## src/rtl/alu_arbiter.sv

```systemverilog
// alu_arbiter: round-robin sharing of one combinational ALU among NUM_REQ valid/ready requesters
// Ports: req_valid/req_ready/req_a/req_b/req_op per-requester operations with one-hot grant;
// rsp_* tagged response with back-pressure; alu_* drive and return of the external ALU;
// ops_done counts completed response handshakes (wraps at 16 bits).
module alu_arbiter #(
  parameter int NUM_REQ = 4,
  parameter int ID_W = 2
) (
  input  logic                   clk,
  input  logic                   rst_n,
  input  logic [NUM_REQ-1:0]     req_valid,
  output logic [NUM_REQ-1:0]     req_ready,
  input  logic [NUM_REQ*32-1:0]  req_a,
  input  logic [NUM_REQ*32-1:0]  req_b,
  input  logic [NUM_REQ*3-1:0]   req_op,
  output logic                   rsp_valid,
  input  logic                   rsp_ready,
  output logic [ID_W-1:0]        rsp_id,
  output logic [31:0]            rsp_result,
  output logic                   rsp_zero,
  output logic                   rsp_err,
  output logic [31:0]            alu_src_a,
  output logic [31:0]            alu_src_b,
  output logic [2:0]             alu_ctrl,
  input  logic [31:0]            alu_result,
  input  logic                   alu_zero,
  output logic [15:0]            ops_done
);
  typedef enum logic [1:0] {IDLE, EXEC, RESP} state_t;
  state_t state, state_nx;
  logic [ID_W-1:0] rr_ptr, win, cur_id;
  logic found, ill;
  // scanning from the farthest offset down lets the nearest valid requester at or after rr_ptr win
  always_comb begin
    win = rr_ptr;
    found = 1'b0;
    for (int k = NUM_REQ - 1; k >= 0; k--) begin
      if (req_valid[(int'(rr_ptr) + k) % NUM_REQ]) begin
        win = ID_W'((int'(rr_ptr) + k) % NUM_REQ);
        found = 1'b1;
      end
    end
  end
  assign ill = alu_ctrl inside {3'b011, 3'b100, 3'b101};
  always_comb begin
    state_nx = state;
    req_ready = (state == IDLE && found) ? NUM_REQ'(1) << win : '0;
    rsp_valid = state == RESP;
    if (state == IDLE && found) state_nx = EXEC;
    else if (state == EXEC) state_nx = RESP;
    else if (state == RESP && rsp_ready) state_nx = IDLE;
  end
  always_ff @(posedge clk or negedge rst_n) begin
    if (!rst_n) begin
      state <= IDLE;
      rr_ptr <= '0;
      cur_id <= '0;
      alu_src_a <= '0;
      alu_src_b <= '0;
      alu_ctrl <= '0;
      rsp_id <= '0;
      rsp_result <= '0;
      rsp_zero <= 1'b0;
      rsp_err <= 1'b0;
      ops_done <= '0;
    end else begin
      state <= state_nx;
      if (state == IDLE && found) begin
        alu_src_a <= req_a[32*win +: 32];
        alu_src_b <= req_b[32*win +: 32];
        alu_ctrl <= req_op[3*win +: 3];
        cur_id <= win;
        rr_ptr <= (win == ID_W'(NUM_REQ - 1)) ? '0 : win + 1'b1;
      end
      if (state == EXEC) begin
        rsp_id <= cur_id;
        rsp_result <= ill ? 32'd0 : alu_result;
        rsp_zero <= ill ? 1'b0 : alu_zero;
        rsp_err <= ill;
      end
      if (state == RESP && rsp_ready) ops_done <= ops_done + 16'd1;
    end
  end
endmodule
```

## config.mk

```make
export PLATFORM = asap7
export DESIGN_NAME = alu_arbiter
export DESIGN_NICKNAME = d
export VERILOG_FILES = /design/src/rtl/alu_arbiter.sv
export SDC_FILE = /design/constraint.sdc
export NUM_CORES = 1
export LEC_CHECK = 0
export ABC_CLOCK_PERIOD_IN_PS = 270
export BUFFER_PORTS_ARGS = -buffer_cell BUFx4_ASAP7_75t_R
export CORE_UTILIZATION = 51
export CORNER = BC
export CTS_CLUSTER_DIAMETER = 10
export CTS_CLUSTER_SIZE = 24
export DETAILED_ROUTE_END_ITERATION = 8
export PLACE_DENSITY = 0.83
export SYNTH_ARGS = -nofsm -noshare
export SYNTH_HDL_FRONTEND = slang
export SYNTH_SLANG_ARGS = --single-unit
```

## constraint.sdc

```tcl
# times in ps, capacitances in fF
create_clock -name clk -period 270 [get_ports clk]
set_clock_uncertainty 10 [all_clocks]
set_input_delay 27 -clock clk [delete_from_list [all_inputs] [get_ports clk]]
set_output_delay 27 -clock clk [all_outputs]
set_load 0.5 [all_outputs]
```

==> flow_metrics.env, run 1 <==
export IMPL_slew_violations=0
export IMPL_finish_utilization=0.816
export IMPL_r2r_end="alu_src_b[21]"
export IMPL_end_kind="flip-flop"
export IMPL_grt_max_degree=81
export IMPL_dp_hpwl_um=3220
export IMPL_slew_headroom=0.282
export IMPL_gp_congestion=0.603
export IMPL_clk_latency_ps=63
export IMPL_synthTopCellsByArea="DFFASRHQNx1, AO221x1, OAI22x1, AND2x2, NAND2x1"
export IMPL_tritoncts="done"
export IMPL_hp_start="req_a[48]"
export IMPL_cts_sinks=125
export IMPL_std_cell_rows=60
export IMPL_yosysWarnings=1
export IMPL_synth_cell_type_count=30
export IMPL_drc=0
export IMPL_vdd_drop_max_mv=14.1
export IMPL_pwr_density_cell_mw_per_mm2=26600
export IMPL_first_iter_violations=536
export IMPL_cts_made_buffers=17
export IMPL_grt_total_usage=0.172
export IMPL_arrival_ps=320
export IMPL_hold_path_class="in2reg"
export IMPL_dieHeight_um=18.5
export IMPL_holdPathStages=5
export IMPL_syn_to_final_growth_pct=56.9
export IMPL_worstRegToRegCells=7
export IMPL_power_leakage_uw=0.122
export IMPL_rsz0062_at_grt="true"
export IMPL_firstDrtPassIters=5
export IMPL_fmax_mhz=3540
export IMPL_grt_pass1_vias=13900
export IMPL_vias_per_cell=7.32
export IMPL_wl_per_cell_um=2.50
export IMPL_hold_worst_slack_ps=1.67
export IMPL_worst_pin_slew_ps=230
export IMPL_path_max_fanout=80
export IMPL_syn_instance_count=1077
export IMPL_startpoint_type="flip-flop"
export IMPL_ys_ff_latch=125
export IMPL_nFillCells=1078
export IMPL_r2r_slack_ps=-12
export IMPL_root_buffer="BUFx4"
export IMPL_syn_area_per_cell_um2=0.129
export IMPL_h_tree_depth=4
export IMPL_cpPeakStageDelay_ps=47
export IMPL_post_place_ws_ps=20.9
export IMPL_crit_required_ps=308
export IMPL_setup_viol=18
export IMPL_postLayoutSetupSlackWorst_ps=-12.4
export IMPL_fp_dieW_um=18.5
export IMPL_holdPathEnd="alu_src_a[16]"
export IMPL_drive_gt1_frac=0.554
export IMPL_drv_cap=0
export IMPL_multi_input_area_um2=73.7
export IMPL_clk_path_buf_depth=2
export IMPL_diodes=0
export IMPL_critPathTopFamily="simple AND/OR/NAND/NOR gates"
export IMPL_violations="negative setup slack"
export IMPL_clk_pin_slew_ps=15
export IMPL_grt_pass1_wl_um=7510
export IMPL_fin_crit_sh=1.05
export IMPL_syn_area_um2=139
export IMPL_coreArea_um2=267
export IMPL_grt_overflow_total=0
export IMPL_seq_area_um2=47.4
export IMPL_synth_top_area_cell="DFFASRHQNx1"
export IMPL_io_buffer_count=431
export IMPL_start_util=0.520
export IMPL_ant_nets=0
export IMPL_worstReg2RegStart="rr_ptr[0]"
export IMPL_synth_top_cell_area_share=0.341
export IMPL_critPathBufInv=2
export IMPL_hold_viol=0
export IMPL_wl_um=5100
export IMPL_ys_seq_area_frac=0.341
export IMPL_period_minus_slack_ps=282
export IMPL_path_class="reg2reg"
export IMPL_dr_total_vias=14900
export IMPL_finalNetCount=2217
export IMPL_cp_cell_sequence="OR3x2, NAND2x2, BUFx24, NAND2x1, OAI22x1, BUFx2, AO221x1"
export IMPL_outcome="complete, but fails checks"
export IMPL_die_area_um2=342
export IMPL_critical_path_slowest_cell="DFFASRHQNx1"
export IMPL_io_pins=432
## per-stage QoR
step | instances | total power [µW] | cell area, µm² | TNS, ps
after floorplan | 1201 | 3630 | 144 | 0
after global placement | 1686 | 4490 | 187 | 0
after detailed placement | 1686 | 4520 | 187 | 0
after CTS | 2036 | 5690 | 217 | -0.308
after global routing | 2042 | 5940 | 218 | -27.8
final | 2042 | 5800 | 218 | -132
## worst max path at each step
stage	from	end	cells after the start
2_1_floorplan	rr_ptr[0]	alu_src_b[11]	8
3_3_place_gp	rr_ptr[1]	alu_src_b[17]	6
3_5_place_dp	rr_ptr[1]	alu_src_b[10]	6
4_1_cts	rr_ptr[0]	req_ready[1]	7
5_1_grt	rr_ptr[0]	req_ready[3]	8
6_report	rr_ptr[0]	alu_src_b[21]	7
## report_power, final
part / switching [µW] / leakage, µW / internal (µW)
registers: 188 / 0.0145 / 1140
clock network: 345 / 0.00501 / 479
logic: 1610 / 0.102 / 2040
total: 2140 / 0.122 / 3650
## layout make-up
type / instances / share of cell area
timing repair buffer: 795 / 0.337
tap: 120 / 0.0161
inverter: 194 / 0.0390
clock inverter: 11 / 0.00703
multi-input combinational: 651 / 0.338
tie: 125 / 0.0251
clock buffer: 21 / 0.0197
sequential: 125 / 0.218
## what timing repair did
action / CTS / global route
hold buffers: 307 / 8
setup buffers: 10 / 3
endpoints found under the hold margin: 185 / 8
setup endpoints to repair: 4 / 31
pin swaps: 6 / 21
resized for setup: 9 / 4
gates cloned: 1 / 1
## layer usage
metal	wire, µm	vias to the layer above	track usage
M2	1340	7510	0.355
M3	2420	1782	0.344
M4	971	326	0.0779
M7	4	-	0.00132
M6	0	2	0
M5	359	6	0.0700
M1	-	5318	-
## worst reg2reg max path, stage delays in order, from the launching register on
cell and delay [ps]:
DFFASRHQNx1 47, OR3x2 32, NAND2x2 14, BUFx24 24
NAND2x1 89, OAI22x1 15, BUFx2 18, AO221x1 20
## layout by cell type, fill, tap and decap left out, drive strengths merged, types with 3 or more instances in the layout
cell / count
OA211: 69
AO221: 103
OR3: 4
DFFASRHQN: 125
AO22: 33
OR4: 42
OAI21: 3
OA21: 37
AOI21: 4
XNOR2: 15
OAI22: 66
AO21: 6
NOR2: 7
INV: 203
TIEHI: 125
AND3: 42
BUF: 816
AND2: 108
NAND2: 105
## cells by family after synthesis
logic type,Yosys count,synth area share
XOR/XNOR,15,0.0173
AND/OR/NAND/NOR,312,0.203
flip-flops,125,0.341
other,1,0.000315
AO/OA/AOI/OAI,324,0.308
buffers and inverters,300,0.130
## state kept, by name (all words and copies together) (netlist names), 2 cells and up
| signal | flops |
|---|---|
| alu_ctrl | 3 |
| alu_src_a | 32 |
| alu_src_b | 32 |
| cur_id | 2 |
| ops_done | 16 |
| rr_ptr | 2 |
| rsp_id | 2 |
| rsp_result | 32 |
| state | 2 |
## Yosys cell counts
cell and n:
INVx1 194, DFFASRHQNx1 125, AND2x2 108, AO221x1 103, NAND2x1 103, BUFx2 75, OA211x2 69, OAI22x1 66
AND3x1 42, OR4x1 42, OA21x2 37, AO22x1 33, BUFx3 19, XNOR2x2 15, NOR2x1 7, AO21x1 6
BUFx12f 6, BUFx6f 5, AOI21x1 4, OAI21x1 3, OR3x1 3, AOI211x1 2, NAND2x2 2, OR5x1 2
BUFx5 1, NAND3x1 1, NOR3x1 1, OA31x2 1, OR3x2 1, TIEHIx1 1
No activity file was read; power rests on OpenSTA's default activity.
==> run 2, diff against run 1 <==
==> config.mk (replaced) <==
export PLATFORM = asap7
export DESIGN_NAME = alu_arbiter
export DESIGN_NICKNAME = d
export VERILOG_FILES = /design/src/rtl/alu_arbiter.sv
export SDC_FILE = /design/constraint.sdc
export NUM_CORES = 1
export LEC_CHECK = 0
export ABC_CLOCK_PERIOD_IN_PS = 226
export BUFFER_PORTS_ARGS = -buffer_cell BUFx4_ASAP7_75t_R
export CORE_UTILIZATION = 46
export CORNER = BC
export CTS_CLUSTER_DIAMETER = 10
export CTS_CLUSTER_SIZE = 24
export DETAILED_ROUTE_END_ITERATION = 8
export PLACE_DENSITY = 0.79
export SYNTH_ARGS = -nofsm -noshare
export SYNTH_HDL_FRONTEND = slang
export SYNTH_SLANG_ARGS = --single-unit
==> constraint.sdc (replaced) <==
# times in ps, capacitances in fF
create_clock -name clk -period 226 [get_ports clk]
set_clock_uncertainty 10 [all_clocks]
set_input_delay 22.6 -clock clk [delete_from_list [all_inputs] [get_ports clk]]
set_output_delay 22.6 -clock clk [all_outputs]
set_load 0.5 [all_outputs]
==> run 2 against run 1 <==
The flow still finishes with violations (negative setup slack). Core utilization decreased by 3.1 points. Non-clock buffer count grew 167. Via count up 7.6%. Sequential power is 20% higher. Wire length increased by 13%. Largest cell class is now non-clock buffers.
==> flow_metrics.env, run 2 (synthesized netlist as in run 1, its figures left out) <==
export IMPL_fmax_mhz=3620
export IMPL_h_tree_depth=4
export IMPL_root_buffer="BUFx4"
export IMPL_cts_sinks=125
export IMPL_worst_pin_slew_ps=163
export IMPL_hold_path_class="in2reg"
export IMPL_hold_viol=0
export IMPL_ant_nets=0
export IMPL_setup_viol=72
export IMPL_rsz0062_at_grt="true"
export IMPL_power_leakage_uw=0.137
export IMPL_std_cell_rows=64
export IMPL_drv_cap=0
export IMPL_io_buffer_count=431
export IMPL_vdd_drop_max_mv=12.4
export IMPL_vias_per_cell=7.25
export IMPL_slew_violations=0
export IMPL_post_place_ws_ps=-3.54
export IMPL_wl_per_cell_um=2.61
export IMPL_grt_pass1_vias=14500
export IMPL_drive_gt1_frac=0.590
export IMPL_die_area_um2=375
export IMPL_grt_total_usage=0.165
export IMPL_fin_area_um2=235
export IMPL_fp_dieW_um=19.4
export IMPL_postLayoutSetupSlackWorst_ps=-50.3
export IMPL_gp_congestion=0.602
export IMPL_finalPower_uw=7260
export IMPL_clk_pin_slew_ps=12
export IMPL_tns_ps=-1717
export IMPL_pwr_density_cell_mw_per_mm2=30900
export IMPL_dp_hpwl_um=3290
export IMPL_startpoint_type="flip-flop"
export IMPL_clk_path_buf_depth=2
export IMPL_final_cell_mix="BUFx4, BUFx2, INVx1"
export IMPL_final_common_cell="BUFx4"
export IMPL_period_minus_slack_ps=276
export IMPL_grt_overflow_total=0
export IMPL_place_area_um2=190
export IMPL_io_pins=432
export IMPL_dr_total_vias=16100
export IMPL_arrival_ps=244
export IMPL_drc=0
export IMPL_syn_to_final_growth_pct=69.4
export IMPL_cts_made_buffers=17
export IMPL_crit_required_ps=193
export IMPL_finish_utilization=0.785
export IMPL_grt_max_degree=45
export IMPL_wl_um=5780
export IMPL_coreArea_um2=300
export IMPL_outcome="complete, but fails checks"
export IMPL_end_kind="primary output"
export IMPL_clk_latency_ps=62
export IMPL_first_iter_violations=615
export IMPL_grt_pass1_wl_um=7710
export IMPL_violations="negative setup slack"
export IMPL_start_util=0.463
export IMPL_diodes=0
export IMPL_path_max_fanout=5
export IMPL_reg_top3="alu_src_a: 32 flops, alu_src_b: 32 flops, rsp_result: 32 flops"
export IMPL_firstDrtPassIters=7
export IMPL_dieHeight_um=19.4
export IMPL_finalNetCount=2384
export IMPL_slew_headroom=0.489
export IMPL_path_class="reg2out"
export IMPL_fin_crit_sh=1.22
export IMPL_tritoncts="done"
-- run 2: cell count changes in the layout (fill, tap and decap cells not counted), moves of 4 or more --
| cell | previous run | this run |
|---|---|---|
| BUFx2 | 310 | 424 |
| INVx5 | 8 | 4 |
| BUFx12f | 1 | 25 |
| BUFx3 | 37 | 42 |
| BUFx6f | 10 | 35 |
-- run 2: worst max-delay path, cell delays in order (launching register included) --
cell,delay [ps]
DFFASRHQNx1,58
OR3x2,36
NAND2x2,12
OA21x2,26
BUFx12f,16
AND3x1,20
BUFx4f,13
-- run 2: layout make-up --
type	count	area [µm²]
repair buffers	962	91.0
tie cells	125	5.47
clock inverters	10	1.14
flip-flops and latches	125	47.4
well taps	128	3.73
fillers	1213	64.4
multi-input cells	651	73.8
clock buffers	21	4.14
inverters	194	8.51
-- run 2: stage by stage --
step,hold slack [ps],instances
2_1_floorplan,-4.30,1201
3_3_place_gp,23.2,1724
3_5_place_dp,22.5,1724
4_1_cts,-14.0,2137
5_1_grt,-0.877,2216
6_report,1.20,2216
-- run 2: worst paths after layout --
check / start / endpoint / slack [ps] / cells past startpoint
worst min-delay path: req_op[9] / alu_ctrl[0] / 1 / 5
max in group asynchronous: rst_n / alu_src_b[6] / 133 / 5
worst max-delay path: rr_ptr[0] / req_ready[1] / -50 / 6
worst max register to register: rr_ptr[1] / alu_src_a[19] / -40 / 10
min in group asynchronous: rst_n / alu_src_a[30] / 6 / 5
worst min register to register: cur_id[0] / cur_id[0] / 30 / 1
-- run 2: layer usage --
| metal | vias up | GRT usage | wire length (µm) |
|---|---|---|---|
| M4 | 387 | 0.0683 | 959 |
| M1 | 5650 | - | - |
| M7 | - | 0 | 4 |
| M3 | 1780 | 0.337 | 2830 |
| M5 | 4 | 0.0740 | 439 |
| M2 | 8254 | 0.329 | 1550 |
| M6 | 2 | 0 | 1 |
-- run 2: power by group --
group          leakage (µW)  internal, µW  switching, µW  total [µW]
Clock               0.00465           541            397         938
Sequential           0.0145          1360            220        1580
Combinational         0.118          2690           2050        4740
Total                 0.137          4590           2670        7260
-- run 2: what timing repair did --
item,CTS,global route
hold endpoints to repair,149,45
resized for setup,67,39
setup buffers,14,11
gates cloned,10,9
hold buffers,358,65
pin swaps,39,18
setup endpoints to repair,52,72
==> run 3, diff against run 2 <==
--- a/config.mk
+++ b/config.mk
@@ -5,6 +5,7 @@
 export SDC_FILE = /design/constraint.sdc
 export NUM_CORES = 1
 export LEC_CHECK = 0
+export ABC_AREA = 1
 export ABC_CLOCK_PERIOD_IN_PS = 226
 export BUFFER_PORTS_ARGS = -buffer_cell BUFx4_ASAP7_75t_R
 export CORE_UTILIZATION = 46
@@ -12,6 +13,7 @@
 export CTS_CLUSTER_DIAMETER = 10
 export CTS_CLUSTER_SIZE = 24
 export DETAILED_ROUTE_END_ITERATION = 8
+export MAX_ROUTING_LAYER = M5
 export PLACE_DENSITY = 0.79
 export SYNTH_ARGS = -nofsm -noshare
 export SYNTH_HDL_FRONTEND = slang
==> run 3 against run 2 <==
Largest cell class unchanged. Count of clock-buffer cells in the layout is 2 lower. Non-clock buffer count is 255 higher. Critical path type unchanged. Total power is 54% higher. Synthesized cell count is 8.6% higher. The flow still finishes with violations (negative setup slack). Via count is 8.6% higher. Wire length is 13% higher. Highest routed layer is now M5. Clock power is 0.7% higher. Core utilization is 8.9 points higher. Global-route usage is 4.6 points higher.
==> flow_metrics.env, run 3 <==
export IMPL_outcome="complete, but fails checks"
export IMPL_period_minus_slack_ps=317
export IMPL_h_tree_depth=4
export IMPL_dp_cells=1874
export IMPL_worst_pin_slew_ps=216
export IMPL_synth_commonest_cells="INVx1, AOI21x1, DFFASRHQNx1"
export IMPL_final_common_cell="BUFx2"
export IMPL_syn_to_final_growth_pct=88.2
export IMPL_path_max_fanout=8
export IMPL_wl_um=6550
export IMPL_vdd_drop_max_mv=17.3
export IMPL_hold_path_class="in2async"
export IMPL_startpoint_type="flip-flop"
export IMPL_worstReg2RegStart="rr_ptr[0]"
export IMPL_cp_cell_sequence="BUFx6f, BUFx6f, OAI21x1, NOR2x1, NOR2x1, BUFx6f, NAND3x2, NAND2x2, BUFx6f, NOR2x2, AND2x4, BUFx6f"
export IMPL_firstDrtPassIters=4
export IMPL_std_cell_rows=64
export IMPL_critPathTopFamily="buffers and inverters"
export IMPL_fmax_mhz=3160
export IMPL_cp_num_cells=12
export IMPL_path_class="reg2out"
export IMPL_drt_m2_wl_um=1720
export IMPL_yosysWarnings=1
export IMPL_rsz0062_at_grt="true"
export IMPL_dp_hpwl_um=3260
export IMPL_die_area_um2=376
export IMPL_tritoncts="done"
export IMPL_dr_wl_m4_um=911
export IMPL_synthFlopType="DFFASRHQNx1"
export IMPL_worstRegToRegCells=15
export IMPL_clk_latency_ps=64
export IMPL_critical_path_slowest_cell="DFFASRHQNx1"
export IMPL_vias_per_cell=6.73
export IMPL_ys_async_sr_fraction=1.00
export IMPL_post_place_ws_ps=-52.4
export IMPL_r2r_slack_ps=-68
export IMPL_grt_pass1_wl_um=7740
export IMPL_root_buffer="BUFx4"
export IMPL_slew_headroom=0.325
export IMPL_grt_overflow_total=0
export IMPL_hold_viol=0
export IMPL_synthTopCellsByArea="DFFASRHQNx1, AOI21x1, INVx1, NOR2x1, NAND2x1"
export IMPL_fp_dieW_um=19.4
export IMPL_finish_utilization=0.874
export IMPL_synth_top_cell_area_share=0.341
export IMPL_ys_ff_latch=125
export IMPL_synth_top_area_cell="DFFASRHQNx1"
export IMPL_wl_m3_um=3370
export IMPL_finalNetCount=2762
export IMPL_ant_nets=0
export IMPL_power_leakage_uw=0.154
export IMPL_r2r_end="alu_ctrl[0]"
export IMPL_coreArea_um2=300
export IMPL_syn_area_per_cell_um2=0.119
export IMPL_clk_pin_slew_ps=14
export IMPL_instances_no_fill=2594
export IMPL_grt_pass1_vias=14600
export IMPL_drc=0
export IMPL_drive_gt1_frac=0.565
export IMPL_drv_cap=0
export IMPL_cts_made_buffers=17
export IMPL_slew_violations=0
export IMPL_cts_sinks=125
export IMPL_start_util=0.465
export IMPL_syn_area_um2=139
export IMPL_synth_cell_type_count=29
export IMPL_dieHeight_um=19.4
export IMPL_reg_top3="alu_src_a: 32 flops, alu_src_b: 32 flops, rsp_result: 32 flops"
export IMPL_nFillCells=963
export IMPL_yosysMostFrequentCell="INVx1"
export IMPL_syn_instance_count=1170
export IMPL_fin_crit_sh=1.40
export IMPL_crit_required_ps=193
export IMPL_grt_total_usage=0.210
export IMPL_gp_congestion=0.612
export IMPL_violations="negative setup slack"
export IMPL_wl_per_cell_um=2.52
export IMPL_setup_viol=76
export IMPL_arrival_ps=284
export IMPL_postLayoutSetupSlackWorst_ps=-90.5
export IMPL_pwr_density_cell_mw_per_mm2=42600
export IMPL_end_kind="primary output"
export IMPL_finalPower_uw=11200
export IMPL_io_buffer_count=431
export IMPL_io_pins=432
export IMPL_final_cell_mix="BUFx2, BUFx4, INVx1"
export IMPL_diodes=0
export IMPL_dr_total_vias=17500
export IMPL_ys_seq_area_frac=0.341
export IMPL_critPathBufInv=5
export IMPL_cpMostUsedCell="BUFx6f"
export IMPL_first_iter_violations=286
export IMPL_cpPeakStageDelay_ps=45
export IMPL_grt_max_degree=47
export IMPL_clk_path_buf_depth=2
-- run 3: cell types whose count changed after synthesis, moves of 36 or more --
cell	previous run	this run
AOI21x1	4	209
AO221x1	103	0
AND2x2	108	7
NOR2x1	7	95
INVx1	194	272
OA211x2	69	1
OAI22x1	66	0
OR2x2	0	66
OAI21x1	3	47
OR4x1	42	2
AO21x1	6	43
OA21x2	37	1
-- run 3: repair_timing --
| item | in CTS | in global routing |
|---|---|---|
| pin swaps | 85 | 20 |
| endpoints found under the setup margin | 76 | 77 |
| cloned | 10 | 2 |
| endpoints found under the hold margin | 148 | 69 |
| setup buffers | 18 | 6 |
| hold buffers | 387 | 270 |
| resized for setup | 123 | 19 |
-- run 3: logic make-up (layout without fill, tap and decap cells) --
| family | Yosys count | count (layout) | share of synthesized area |
|---|---|---|---|
| AO/OA/AOI/OAI | 335 | 335 | 0.275 |
| flip-flops | 125 | 125 | 0.341 |
| buffers and inverters | 352 | 1524 | 0.132 |
| AND/OR/NAND/NOR | 344 | 344 | 0.237 |
| XOR/XNOR | 13 | 13 | 0.0150 |
| other | 1 | 125 | 0.000314 |
-- run 3: final cells by class --
class	instances	area [µm²]	area share
well taps	128	3.73	0.0143
tie cells	125	5.47	0.0209
clock inverters	12	2.04	0.00780
multi-input cells	692	76.5	0.292
inverters	276	12.3	0.0470
clock buffers	19	3.83	0.0146
flip-flops and latches	125	47.4	0.181
repair buffers	1217	111	0.422
-- run 3: how the worst max path moves through the flow --
stage,slack (ps),end,start
2_1_floorplan,-29,alu_src_a[1],rr_ptr[0]
3_3_place_gp,-50,alu_src_b[31],rr_ptr[0]
3_5_place_dp,-52,req_ready[3],rr_ptr[0]
4_1_cts,-91,req_ready[3],rr_ptr[0]
5_1_grt,-100,req_ready[3],rr_ptr[0]
6_report,-91,req_ready[3],rr_ptr[0]
-- run 3: metrics by stage --
stage | area, µm² | hold slack, ps | setup TNS [ps]
2_1_floorplan | 146 | -4.30 | -1982
3_3_place_gp | 198 | 26.3 | -3292
3_5_place_dp | 198 | 26.6 | -3535
4_1_cts | 241 | -20.8 | -4279
5_1_grt | 262 | 0.427 | -4982
6_report | 262 | 2.49 | -4436
-- run 3: per-layer routing --
metal,share of wire,track usage,vias up
M5,0.084,0.0696,0
M4,0.14,0.0592,457
M7,0,-,-
M1,-,-,6062
M2,0.26,0.315,8950
M3,0.51,0.343,1990
M6,0,-,0
-- run 3: worst register-to-register path, stage by stage, from the launching register on --
cell	delay (ps)
DFFASRHQNx1	45
BUFx6f	22
BUFx6f	17
OAI21x1	16
NOR2x1	15
NOR2x1	14
BUFx6f	15
NAND3x2	9
NAND2x2	15
BUFx3	21
BUFx12f	16
BUFx6f	13
BUFx12f	12
OR2x2	19
NAND3x1	9
NAND2x1	11
-- run 3: power breakdown --
part | internal (µW) | leakage [µW] | switching, µW
logic | 4110 | 0.135 | 4460
registers | 1400 | 0.0144 | 232
clock network | 518 | 0.00463 | 428
total | 6030 | 0.154 | 5120
